## config.mk

```make
export PLATFORM = asap7
export DESIGN_NAME = mem_arbiter_flat
export DESIGN_NICKNAME = d
export VERILOG_FILES = /design/src/rtl/mem_arbiter_pkg.sv /design/src/rtl/mem_arbiter_if.sv /design/src/rtl/mem_arbiter.sv /design/src/flat_wrapper.sv
export SDC_FILE = /design/constraint.sdc
export NUM_CORES = 1
export LEC_CHECK = 0
export ABC_AREA = 0
export BUFFER_PORTS_ARGS = -buffer_cell BUFx3_ASAP7_75t_R
export CORE_MARGIN = 2.5
export CORE_UTILIZATION = 42
export CORNER = TC
export DETAILED_ROUTE_END_ITERATION = 6
export GPL_TIMING_DRIVEN = 0
export PLACE_DENSITY_LB_ADDON = 0.05
export SLEW_MARGIN = 25
export SYNTH_ARGS = -nofsm -noshare
export SYNTH_HDL_FRONTEND = slang
export SYNTH_SLANG_ARGS = --single-unit
```

## constraint.sdc

```tcl
# times in ps, capacitances in fF
create_clock -name clk -period 300 [get_ports clk]
set_input_delay 60 -clock clk [delete_from_list [all_inputs] [get_ports clk]]
set_output_delay 60 -clock clk [all_outputs]
set_load 5 [all_outputs]
```

## src/rtl/mem_arbiter_pkg.sv

```systemverilog
// Shared definitions for the instruction/data arbiter in front of a single-port SRAM.
// Holds the FSM encoding, grant encoding, bus widths and the alignment helper.
package mem_arb_pkg;

   localparam int WORD_LEN   = 32;
   localparam int MEM_ADDR_W = 14;

   localparam logic [WORD_LEN-1:0] NOP_INST = 32'h0000_0013;

   localparam logic GRANT_I = 1'b0;
   localparam logic GRANT_D = 1'b1;

   typedef enum logic [2:0] {
      ST_IDLE = 3'd0,
      ST_I_RD = 3'd1,
      ST_D_RD = 3'd2,
      ST_D_WR = 3'd3,
      ST_DONE = 3'd4
   } arb_state_e;

   function automatic logic is_misaligned(input logic [1:0] byte_lsb);
      return (byte_lsb != 2'b00);
   endfunction

endpackage

```

## src/rtl/mem_arbiter_if.sv

```systemverilog
// Core-side fetch/data handshakes plus the SRAM port, bundled for the arbiter.
// The core drives through master, the arbiter sits on slave, the SRAM on mem.
interface mem_arbiter_if;
   import mem_arb_pkg::*;

   logic                  i_valid;
   logic [WORD_LEN-1:0]   i_addr;
   logic                  i_ready;
   logic [WORD_LEN-1:0]   i_inst;
   logic                  d_valid;
   logic                  d_wen;
   logic [WORD_LEN-1:0]   d_addr;
   logic [WORD_LEN-1:0]   d_wdata;
   logic                  d_ready;
   logic [WORD_LEN-1:0]   d_rdata;
   logic                  d_err;
   logic                  busy;
   logic                  mem_en;
   logic                  mem_wen;
   logic [MEM_ADDR_W-1:0] mem_addr;
   logic [WORD_LEN-1:0]   mem_wdata;
   logic [WORD_LEN-1:0]   mem_rdata;

   modport master (
      output i_valid, i_addr, d_valid, d_wen, d_addr, d_wdata,
      input  i_ready, i_inst, d_ready, d_rdata, d_err, busy
   );

   modport slave (
      input  i_valid, i_addr, d_valid, d_wen, d_addr, d_wdata, mem_rdata,
      output i_ready, i_inst, d_ready, d_rdata, d_err, busy,
      output mem_en, mem_wen, mem_addr, mem_wdata
   );

   modport mem (
      input  mem_en, mem_wen, mem_addr, mem_wdata,
      output mem_rdata
   );

endinterface

```

## src/rtl/mem_arbiter.sv

```systemverilog
// Arbitrates RV32I instruction fetches and data loads/stores onto one SRAM port.
// Responses are registered; the core stalls on busy.
module mem_arbiter
   import mem_arb_pkg::*;
(
   input  logic          clk,
   input  logic          rst_n,
   mem_arbiter_if.slave  bus
);

   arb_state_e            state_q, state_d;
   logic                  last_grant_q, last_grant_d;
   logic [WORD_LEN-1:0]   i_inst_q, i_inst_d;
   logic [WORD_LEN-1:0]   d_rdata_q, d_rdata_d;
   logic                  i_ready_q, i_ready_d;
   logic                  d_ready_q, d_ready_d;
   logic                  d_err_q, d_err_d;
   logic                  busy_q, busy_d;

   logic                  accept_s;
   logic                  grant_s;
   logic                  d_misal_s;
   logic                  mem_en_s;
   logic                  mem_wen_s;
   logic [MEM_ADDR_W-1:0] mem_addr_s;
   logic [WORD_LEN-1:0]   mem_wdata_s;

   // Next-state, arbitration and SRAM request decode.
   always_comb begin
      state_d      = state_q;
      last_grant_d = last_grant_q;
      i_inst_d     = i_inst_q;
      d_rdata_d    = d_rdata_q;
      i_ready_d    = 1'b0;
      d_ready_d    = 1'b0;
      d_err_d      = 1'b0;
      accept_s     = 1'b0;
      grant_s      = GRANT_I;
      mem_en_s     = 1'b0;
      mem_wen_s    = 1'b0;
      mem_addr_s   = '0;
      mem_wdata_s  = '0;
      d_misal_s    = is_misaligned(bus.d_addr[1:0]);

      case (state_q)
         ST_IDLE: begin
            // Both requesting: serve whichever side was not served last.
            if (bus.i_valid && bus.d_valid) begin
               accept_s = 1'b1;
               grant_s  = (last_grant_q == GRANT_I) ? GRANT_D : GRANT_I;
            end else if (bus.d_valid) begin
               accept_s = 1'b1;
               grant_s  = GRANT_D;
            end else if (bus.i_valid) begin
               accept_s = 1'b1;
               grant_s  = GRANT_I;
            end else begin
               accept_s = 1'b0;
            end

            if (accept_s) begin
               last_grant_d = grant_s;
               if (grant_s == GRANT_I) begin
                  mem_en_s   = 1'b1;
                  mem_addr_s = bus.i_addr[MEM_ADDR_W+1:2];
                  state_d    = ST_I_RD;
               end else if (d_misal_s) begin
                  d_ready_d = 1'b1;
                  d_err_d   = 1'b1;
                  state_d   = ST_DONE;
               end else begin
                  mem_en_s   = 1'b1;
                  mem_wen_s  = bus.d_wen;
                  mem_addr_s = bus.d_addr[MEM_ADDR_W+1:2];
                  if (bus.d_wen) begin
                     mem_wdata_s = bus.d_wdata;
                     state_d     = ST_D_WR;
                  end else begin
                     state_d     = ST_D_RD;
                  end
               end
            end else begin
               state_d = ST_IDLE;
            end
         end
         ST_I_RD: begin
            i_inst_d  = bus.mem_rdata;
            i_ready_d = 1'b1;
            state_d   = ST_DONE;
         end
         ST_D_RD: begin
            d_rdata_d = bus.mem_rdata;
            d_ready_d = 1'b1;
            state_d   = ST_DONE;
         end
         ST_D_WR: begin
            d_ready_d = 1'b1;
            state_d   = ST_DONE;
         end
         ST_DONE: begin
            state_d = ST_IDLE;
         end
         default: begin
            state_d = ST_IDLE;
         end
      endcase

      busy_d = (state_d != ST_IDLE);
   end

   // State, grant history and registered responses.
   always_ff @(posedge clk or negedge rst_n) begin
      if (!rst_n) begin
         state_q      <= ST_IDLE;
         last_grant_q <= GRANT_I;
         i_inst_q     <= NOP_INST;
         d_rdata_q    <= '0;
         i_ready_q    <= 1'b0;
         d_ready_q    <= 1'b0;
         d_err_q      <= 1'b0;
         busy_q       <= 1'b0;
      end else begin
         state_q      <= state_d;
         last_grant_q <= last_grant_d;
         i_inst_q     <= i_inst_d;
         d_rdata_q    <= d_rdata_d;
         i_ready_q    <= i_ready_d;
         d_ready_q    <= d_ready_d;
         d_err_q      <= d_err_d;
         busy_q       <= busy_d;
      end
   end

   // The SRAM request is combinational from IDLE, so hold it off during reset.
   assign bus.mem_en    = rst_n & mem_en_s;
   assign bus.mem_wen   = rst_n & mem_wen_s;
   assign bus.mem_addr  = rst_n ? mem_addr_s  : '0;
   assign bus.mem_wdata = rst_n ? mem_wdata_s : '0;

   assign bus.i_ready = i_ready_q;
   assign bus.i_inst  = i_inst_q;
   assign bus.d_ready = d_ready_q;
   assign bus.d_rdata = d_rdata_q;
   assign bus.d_err   = d_err_q;
   assign bus.busy    = busy_q;

endmodule

```

## src/flat_wrapper.sv

```systemverilog
// flat-port wrapper written by rule: the top's interface ports become plain ports
module mem_arbiter_flat import mem_arb_pkg::*;
  (clk, rst_n, bus_i_valid, bus_i_addr, bus_d_valid, bus_d_wen, bus_d_addr, bus_d_wdata, bus_mem_rdata, bus_i_ready, bus_i_inst, bus_d_ready, bus_d_rdata, bus_d_err, bus_busy, bus_mem_en, bus_mem_wen, bus_mem_addr, bus_mem_wdata);
  mem_arbiter_if bus_i ();
  input  logic clk;
  input  logic rst_n;
  input wire logic [$bits(bus_i.i_valid)-1:0] bus_i_valid;
  input wire logic [$bits(bus_i.i_addr)-1:0] bus_i_addr;
  input wire logic [$bits(bus_i.d_valid)-1:0] bus_d_valid;
  input wire logic [$bits(bus_i.d_wen)-1:0] bus_d_wen;
  input wire logic [$bits(bus_i.d_addr)-1:0] bus_d_addr;
  input wire logic [$bits(bus_i.d_wdata)-1:0] bus_d_wdata;
  input wire logic [$bits(bus_i.mem_rdata)-1:0] bus_mem_rdata;
  output wire logic [$bits(bus_i.i_ready)-1:0] bus_i_ready;
  output wire logic [$bits(bus_i.i_inst)-1:0] bus_i_inst;
  output wire logic [$bits(bus_i.d_ready)-1:0] bus_d_ready;
  output wire logic [$bits(bus_i.d_rdata)-1:0] bus_d_rdata;
  output wire logic [$bits(bus_i.d_err)-1:0] bus_d_err;
  output wire logic [$bits(bus_i.busy)-1:0] bus_busy;
  output wire logic [$bits(bus_i.mem_en)-1:0] bus_mem_en;
  output wire logic [$bits(bus_i.mem_wen)-1:0] bus_mem_wen;
  output wire logic [$bits(bus_i.mem_addr)-1:0] bus_mem_addr;
  output wire logic [$bits(bus_i.mem_wdata)-1:0] bus_mem_wdata;
  assign bus_i.i_valid = bus_i_valid;
  assign bus_i.i_addr = bus_i_addr;
  assign bus_i.d_valid = bus_d_valid;
  assign bus_i.d_wen = bus_d_wen;
  assign bus_i.d_addr = bus_d_addr;
  assign bus_i.d_wdata = bus_d_wdata;
  assign bus_i.mem_rdata = bus_mem_rdata;
  assign bus_i_ready = bus_i.i_ready;
  assign bus_i_inst = bus_i.i_inst;
  assign bus_d_ready = bus_i.d_ready;
  assign bus_d_rdata = bus_i.d_rdata;
  assign bus_d_err = bus_i.d_err;
  assign bus_busy = bus_i.busy;
  assign bus_mem_en = bus_i.mem_en;
  assign bus_mem_wen = bus_i.mem_wen;
  assign bus_mem_addr = bus_i.mem_addr;
  assign bus_mem_wdata = bus_i.mem_wdata;
  mem_arbiter u_core (.clk(clk), .rst_n(rst_n), .bus(bus_i));
endmodule
```

; ---- Yosys cells after proc, flatten, opt, wreduce, memory -nomap -nowiden
; Index checks and enable logic that the tools add are counted.
[totals]
regBits = 72
output_inout_bits = 116
[classes]
bitwise_logic = 2
eq_ne = 3
n_reduce_logical = 7
mux = 38
[op_table]
columns = op, count
row1 = 32-bit two-way mux, 6
row2 = 14-bit two-way mux, 5
row3 = 1-bit two-way mux, 22
row4 = 3-bit two-way mux, 3
row5 = 3-bit by 2-bit equality test with 1-bit output (second input constant), 2
row6 = 3-bit one-hot mux with 2 select lines, 1
row7 = 3-bit by 1-bit equality test with 1-bit output (second input constant), 1
row8 = 3-bit logical NOT, 1
row9 = 3-bit nonzero test, 1
row10 = 3-bit OR reduction, 1
row11 = 1-bit AND, 2
row12 = 1-bit one-hot mux with 2 select lines, 1
row13 = 2-bit AND reduction, 1
row14 = 2-bit nonzero test, 1
row15 = 2-bit OR reduction, 1
row16 = 1-bit logical AND, 1

; ---- Longest topological paths before layout
; Gate-level depths: netlist (run 1).
[logic_depth]
depth_word = 7
depth_mapped = 6
depth_no_buf = 4

; ---- Worst setup path before layout (run 1)
; No wires, ideal clock.
[synth_path]
path_kind = reg-to-output
startpoint = register u_core.state_q[2]
endpoint = output port bus_mem_wdata[22]
arrival_time_ps = 253.6
n_path_buf = 1
path_stages_with_launch = 6
t_required_ps = 240.0
slack_ps = -13.6
cell_sequence = DFFASRHQNx1 -> AND3x4 -> AND3x4 -> AND4x2 -> BUFx12f -> AND2x4
[synth_via]
elab_chain_len = 3
[synth_rtl]
columns = item, line
row1 = from (decl), mem_arbiter.sv:11  ; arb_state_e state_q, state_d;
row2 = from (signal assigned), mem_arbiter.sv:123  ; state_q <= state_d;
row3 = 3-bit logical NOT, mem_arbiter.sv:45  ; case (state_q)
row4 = 32-bit two-way mux, mem_arbiter.sv:45
row5 = 32-bit two-way mux, mem_arbiter.sv:138  ; assign bus.mem_wdata = rst_n ? mem_wdata_s : '0;
row6 = to (decl), flat_wrapper.sv:23  ; output wire logic [$bits(bus_i.mem_wdata)-1:0] bus_mem_wdata;
; Every way passes these cells.

; ---- Final worst setup path (run 1)
[layout_path]
startpoint = register u_core.state_q[2]
endpoint = output port bus_mem_wdata[6]
; The elaborated chain is that of the path after synthesis.

==> impl_metrics.ini, run 1 <==
[outcome]
status = finished, violations left
violations = setup timing

[global_route]
grt_pass1_vias = 4531
grt_max_degree = 74
grt_usage_pct = 7.84
grt_pass1_wl_mm = 2.58
overflow = 0

[logic_synthesis]
yosys-top-cells-area = DFFASRHQNx1 (50%), AO21x1 (10%), AND2x4 (7.8%)
yosys_warnings = 1
ys_types = 20
yosys.area.top_type = DFFASRHQNx1
ys_seq_area_share_pct = 50.0
synth_commonest_cells = DFFASRHQNx1 (72), INVx1 (72), AO21x1 (64)
syn_avg_cell_area_um2 = 0.140
netlist_area_um2 = 54.5
async_flop_share_pct = 100
synthCells = 390
synth_ff_type = DFFASRHQNx1
synth_top_area_share_pct = 50.0
ys_ff_latch = 72

[power]
p_leak_nw = 87.3
power.density_mw_per_mm2 = 19200
vdd_drop_max_uv = 4350
power_mw = 1.64

[final_layout]
nNetsFinal = 838
multiInputGateArea_um2 = 22.1
fillerInstances = 703
areaGrowthSynthToFinish_pct = 56.6
final_core_util_pct = 68.0
fin_area_um2 = 85.4
ff_latch_area_um2 = 27.3
layout-drive-gt1-share_pct = 52.6
antennaDiodeCount = 0

[timing]
setup_viol = 48
slew_headroom_pct = 58.9
skew_ps = 3.96
min_period_ps = 372
rsz0062_at_grt = true
tightest_slew_ps = 132
final_hold_viol_count = 0
layout_setup_ws_ps = -72.1
max_freq_mhz = 2690
fin_crit_sh_pct = 124
final_max_slew_viol_count = 0

[floorplan]
rows = 41
die_area_um2 = 269
start_util_pct = 43.4
ios = 249
coreArea_um2 = 126
die_y_um = 16.4
fp.dieW_um = 16.4

[routing]
dr.pass1.iters = 2
drtIter0Drc = 130
wl_mm = 1.79
final_antenna_net_count = 0
dr_total_vias = 4540
wire_per_inst_um = 2.27
viasPerCell = 5.74
route.detailed.drc = 0

[placed_design]
place_hpwl_mm = 1.42
postPlaceCellArea_um2 = 78.8
io_buffers = 214
dpl_worst_slack_ps = -118
gp_congestion = 0.550

[cts]
tritoncts = built
path_clk_slew_ps = 23
clkLatencyLatePin_ps = 62
cts_sinks = 72
cts_buffer_depth = 2
htreeDepth = 3
root_buffer = BUFx4
cts_buffers = 9

[critical_path]
required_ps = 240
worstPathArrival_ps = 312
startpoint_type = register
crit_path_max_fanout = 5
cp-end-kind = output port
path_class = reg -> out

[hold_path]
hp-class = in -> async

[run]
cap_violations = 0
-- cell usage in the layout (no fill, tap or decap), types with 21 or more instances in the layout --
cell type / synthesis / routed
DFFASRHQNx1: 72 / 72
TIEHIx1: 1 / 72
NOR2x1: 33 / 33
OA21x2: 21 / 21
BUFx3: 0 / 181
AO21x1: 64 / 64
AND2x4: 29 / 32
INVx1: 72 / 72
BUFx6f: 0 / 51
AND2x2: 47 / 44
-- flip-flops by register name, indices dropped and copies added (netlist names) --
register             cells
u_core.bus.d_err         1
u_core.state_q           3
u_core.bus.i_ready       1
u_core.last_grant_q      1
u_core.bus.d_ready       1
u_core.bus.i_inst       32
u_core.bus.busy          1
u_core.bus.d_rdata      32
-- path summary, 6_finish.rpt --
check,from,end,slack [ps],depth (start not counted)
min,rst_n,u_core.bus.d_rdata[4],5,1
max in group asynchronous,rst_n,u_core.bus.i_inst[6],231,2
max reg2reg,u_core.state_q[0],u_core.bus.i_inst[31],33,7
max,u_core.state_q[2],bus_mem_wdata[6],-72,7
min in group clk,bus_mem_rdata[29],u_core.bus.i_inst[29],15,2
min reg2reg,u_core.bus.d_rdata[16],u_core.bus.d_rdata[16],69,2
-- timing repair --
item                       4_1_cts  5_1_grt
setup endpoints to repair       48       48
pin swaps                       24        8
gates resized for setup         69       42
cloned                           3        1
hold endpoints to repair         0        1
setup buffers                   11        3
hold buffers                     0        1
-- final cells by class --
type | count | share of cell area [%]
inverters | 72 | 3.69
clock inverters | 3 | 0.256
flip-flops and latches | 72 | 32.0
plain buffers | 21 | 2.58
clock buffers | 12 | 1.45
repair buffers | 233 | 27.7
well taps | 82 | 2.80
multi-input cells | 224 | 25.9
tie cells | 72 | 3.69
-- cells by family after synthesis --
| group | synth area share, % |
|---|---|
| AOI/OAI and AO/OA | 14.8 |
| buffers and inverters | 9.62 |
| DFF | 50.0 |
| other | 0.0802 |
| and+or+nand+nor | 25.4 |
-- metal layers --
layer  track usage [%]  wire [µm]  vias to the layer above
M7                   0          0                        -
M6                   0          0                        0
M5                6.00        252                        0
M4                6.11        275                      159
M3                14.3        766                      339
M2                12.8        498                     2292
M1                   -          -                     1750
-- stage by stage --
step	hold slack, ps	setup TNS, ps	instances
floorplan	33.3	-217	461
global placement	70.2	-4581	757
detailed placement	70.2	-4673	757
CTS	13.0	-2764	786
global route	4.87	-3264	791
finish	4.64	-2860	791
-- power breakdown --
part	leakage (nW)	internal, mW	switching (mW)	total [mW]
registers	12.0	0.462	0.0666	0.528
logic	73.6	0.416	0.523	0.939
clock network	1.68	0.0755	0.0964	0.172
total	87.3	0.953	0.686	1.64
-- worst max-delay path, stage by stage, from the launching register on --
cell         delay [ps]
DFFASRHQNx1          65
AND3x4               32
AND3x4               26
AND4x2               43
BUFx6f               26
BUFx12f              19
AND2x4               19
BUFx6f               18
Note: power is estimated with default switching activity, not from simulation.
==> inputs of run 2 (changes only) <==
- CORE_UTILIZATION: 42 -> 30
==> impl_metrics.ini, run 2 (synthesis gave the netlist of run 1 again) <==
[outcome]
status = finished, violations left
violations = setup timing

[floorplan]
ios = 249
fp.dieW_um = 18.5
rows = 49
die_area_um2 = 342
start_util_pct = 30.8
coreArea_um2 = 177
die_y_um = 18.5

[routing]
wl_mm = 1.81
route.detailed.drc = 0
wl_m4_um = 241
wire_per_inst_um = 2.25
m3_length_um = 753
final_antenna_net_count = 0
drtIter0Drc = 45
dr.pass1.iters = 4
viasPerCell = 5.61
dr_total_vias = 4514
wl_m2_um = 538
highest_layer = M5

[timing]
rsz0062_at_grt = true
tightest_slew_ps = 148
final_hold_viol_count = 0
skew_ps = 3.66
layout_setup_ws_ps = -71.1
slew_headroom_pct = 53.9
timing.hold.ws_ps = 2.85
setup_viol = 48
setup_tns_ps = -2888
max_freq_mhz = 2690
final_max_slew_viol_count = 0
fin_crit_sh_pct = 124
min_period_ps = 371

[cts]
tritoncts = built
clkLatencyLatePin_ps = 62
cts_buffers = 9
htreeDepth = 3
cts_buffer_depth = 2
cts.hold.buffers_added = 0
root_buffer = BUFx4
path_clk_slew_ps = 23
cts_sinks = 72

[final_layout]
final_core_util_pct = 48.5
layout-drive-gt1-share_pct = 52.5
fillerInstances = 994
nNetsFinal = 835
antennaDiodeCount = 0
mostFrequentLayoutCells = BUFx3 (181), INVx1 (72), DFFASRHQNx1 (72), TIEHIx1 (72), AO21x1 (64)
layout_commonest_cell = BUFx3
areaGrowthSynthToFinish_pct = 57.6

[global_route]
grt_max_degree = 74
grt_usage_pct = 6.43
overflow = 0
grt_pass1_wl_mm = 2.70
grt_pass1_vias = 4602

[power]
netSwitchingFraction_pct = 40.8
vdd_drop_max_uv = 4420
power.density_mw_per_mm2 = 19400
p_clk_share_pct = 12.5
power_mw = 1.67
p_leak_nw = 87.1
power_frac_comb_pct = 56.0
p_int_mw = 0.989
power_frac_seq_pct = 31.5
p_sw_mw = 0.681

[placed_design]
gp_congestion = 0.543
place_hpwl_mm = 1.46
dpl_worst_slack_ps = -128
io_buffers = 214

[run]
cap_violations = 0

[critical_path]
startpoint_type = register
critPathSlowestCell = DFFASRHQNx1
crit_path_max_fanout = 5
path_class = reg -> out
cp-end-kind = output port
worstPathArrival_ps = 311
critPathMaxStageDelay_ps = 65
required_ps = 240
path_cells = AND3x4 > AND3x4 > AND4x2 > BUFx6f > BUFx12f > AND2x4 > BUFx6f

[hold_path]
hp-class = in -> async
## run 2: cell types whose count changed in the layout (fill, tap and decap cells not counted), sizes merged
cell,previous run,this run
INV,75,73
## run 2: path summary, 6_finish.rpt
check / start / end / slack [ps] / cells past startpoint
hold / removal: rst_n / u_core.bus.d_rdata[4] / 3 / 1
setup reg to reg: u_core.state_q[0] / u_core.bus.i_inst[18] / 32 / 7
min in group clk: bus_mem_rdata[4] / u_core.bus.i_inst[4] / 15 / 2
hold reg to reg: u_core.bus.d_rdata[21] / u_core.bus.d_rdata[21] / 70 / 2
max in group asynchronous: rst_n / u_core.bus.i_inst[0] / 223 / 1
setup / recovery: u_core.state_q[0] / bus_mem_wdata[26] / -71 / 7
## run 2: critical path, delay by kind of cell, from the launching register on
kind,cells,cell delay [ps]
flops,1,65
buf+inv,3,61
simple gates,4,119
## run 2: per-layer routing
layer / vias up / global-route usage, %
M1: 1745 / -
M7: - / 0
M4: 164 / 4.62
M6: 0 / 0
M2: 2279 / 10.7
M3: 326 / 11.4
M5: 0 / 5.55
## run 2: stage by stage
step                cell area (µm²)  cells
finish                         86.0    805
CTS                            84.4    802
detailed placement             79.2    773
floorplan                      57.6    461
global route                   86.0    805
global placement               79.2    773
## run 2: area by class of cell
cell class	count	area, µm²	share of cell area (%)
Buffer	21	2.32	2.70
Clock buffer	15	1.82	2.12
Clock inverter	1	0.0729	0.0848
Inverter	72	3.15	3.66
Multi-Input combinational cell	224	22.1	25.7
Sequential cell	72	27.3	31.8
Tap cell	98	2.86	3.32
Tie cell	72	3.15	3.66
Timing Repair Buffer	230	23.2	27.0
## run 2: timing repair
item	4_1_cts	5_1_grt
cloned	2	2
setup endpoints to repair	48	48
resized for setup	66	40
setup buffers	11	2
pin swaps	13	3
## run 2: power by group through the flow
stage | registers [mW] | clock network (mW) | logic [mW]
2_1_floorplan | 0.533 | 0 | 0.592
4_1_cts | 0.527 | 0.214 | 0.934
3_3_place_gp | 0.541 | 0 | 0.900
6_report | 0.526 | 0.208 | 0.936
3_5_place_dp | 0.542 | 0 | 0.904
5_1_grt | 0.534 | 0.223 | 0.987
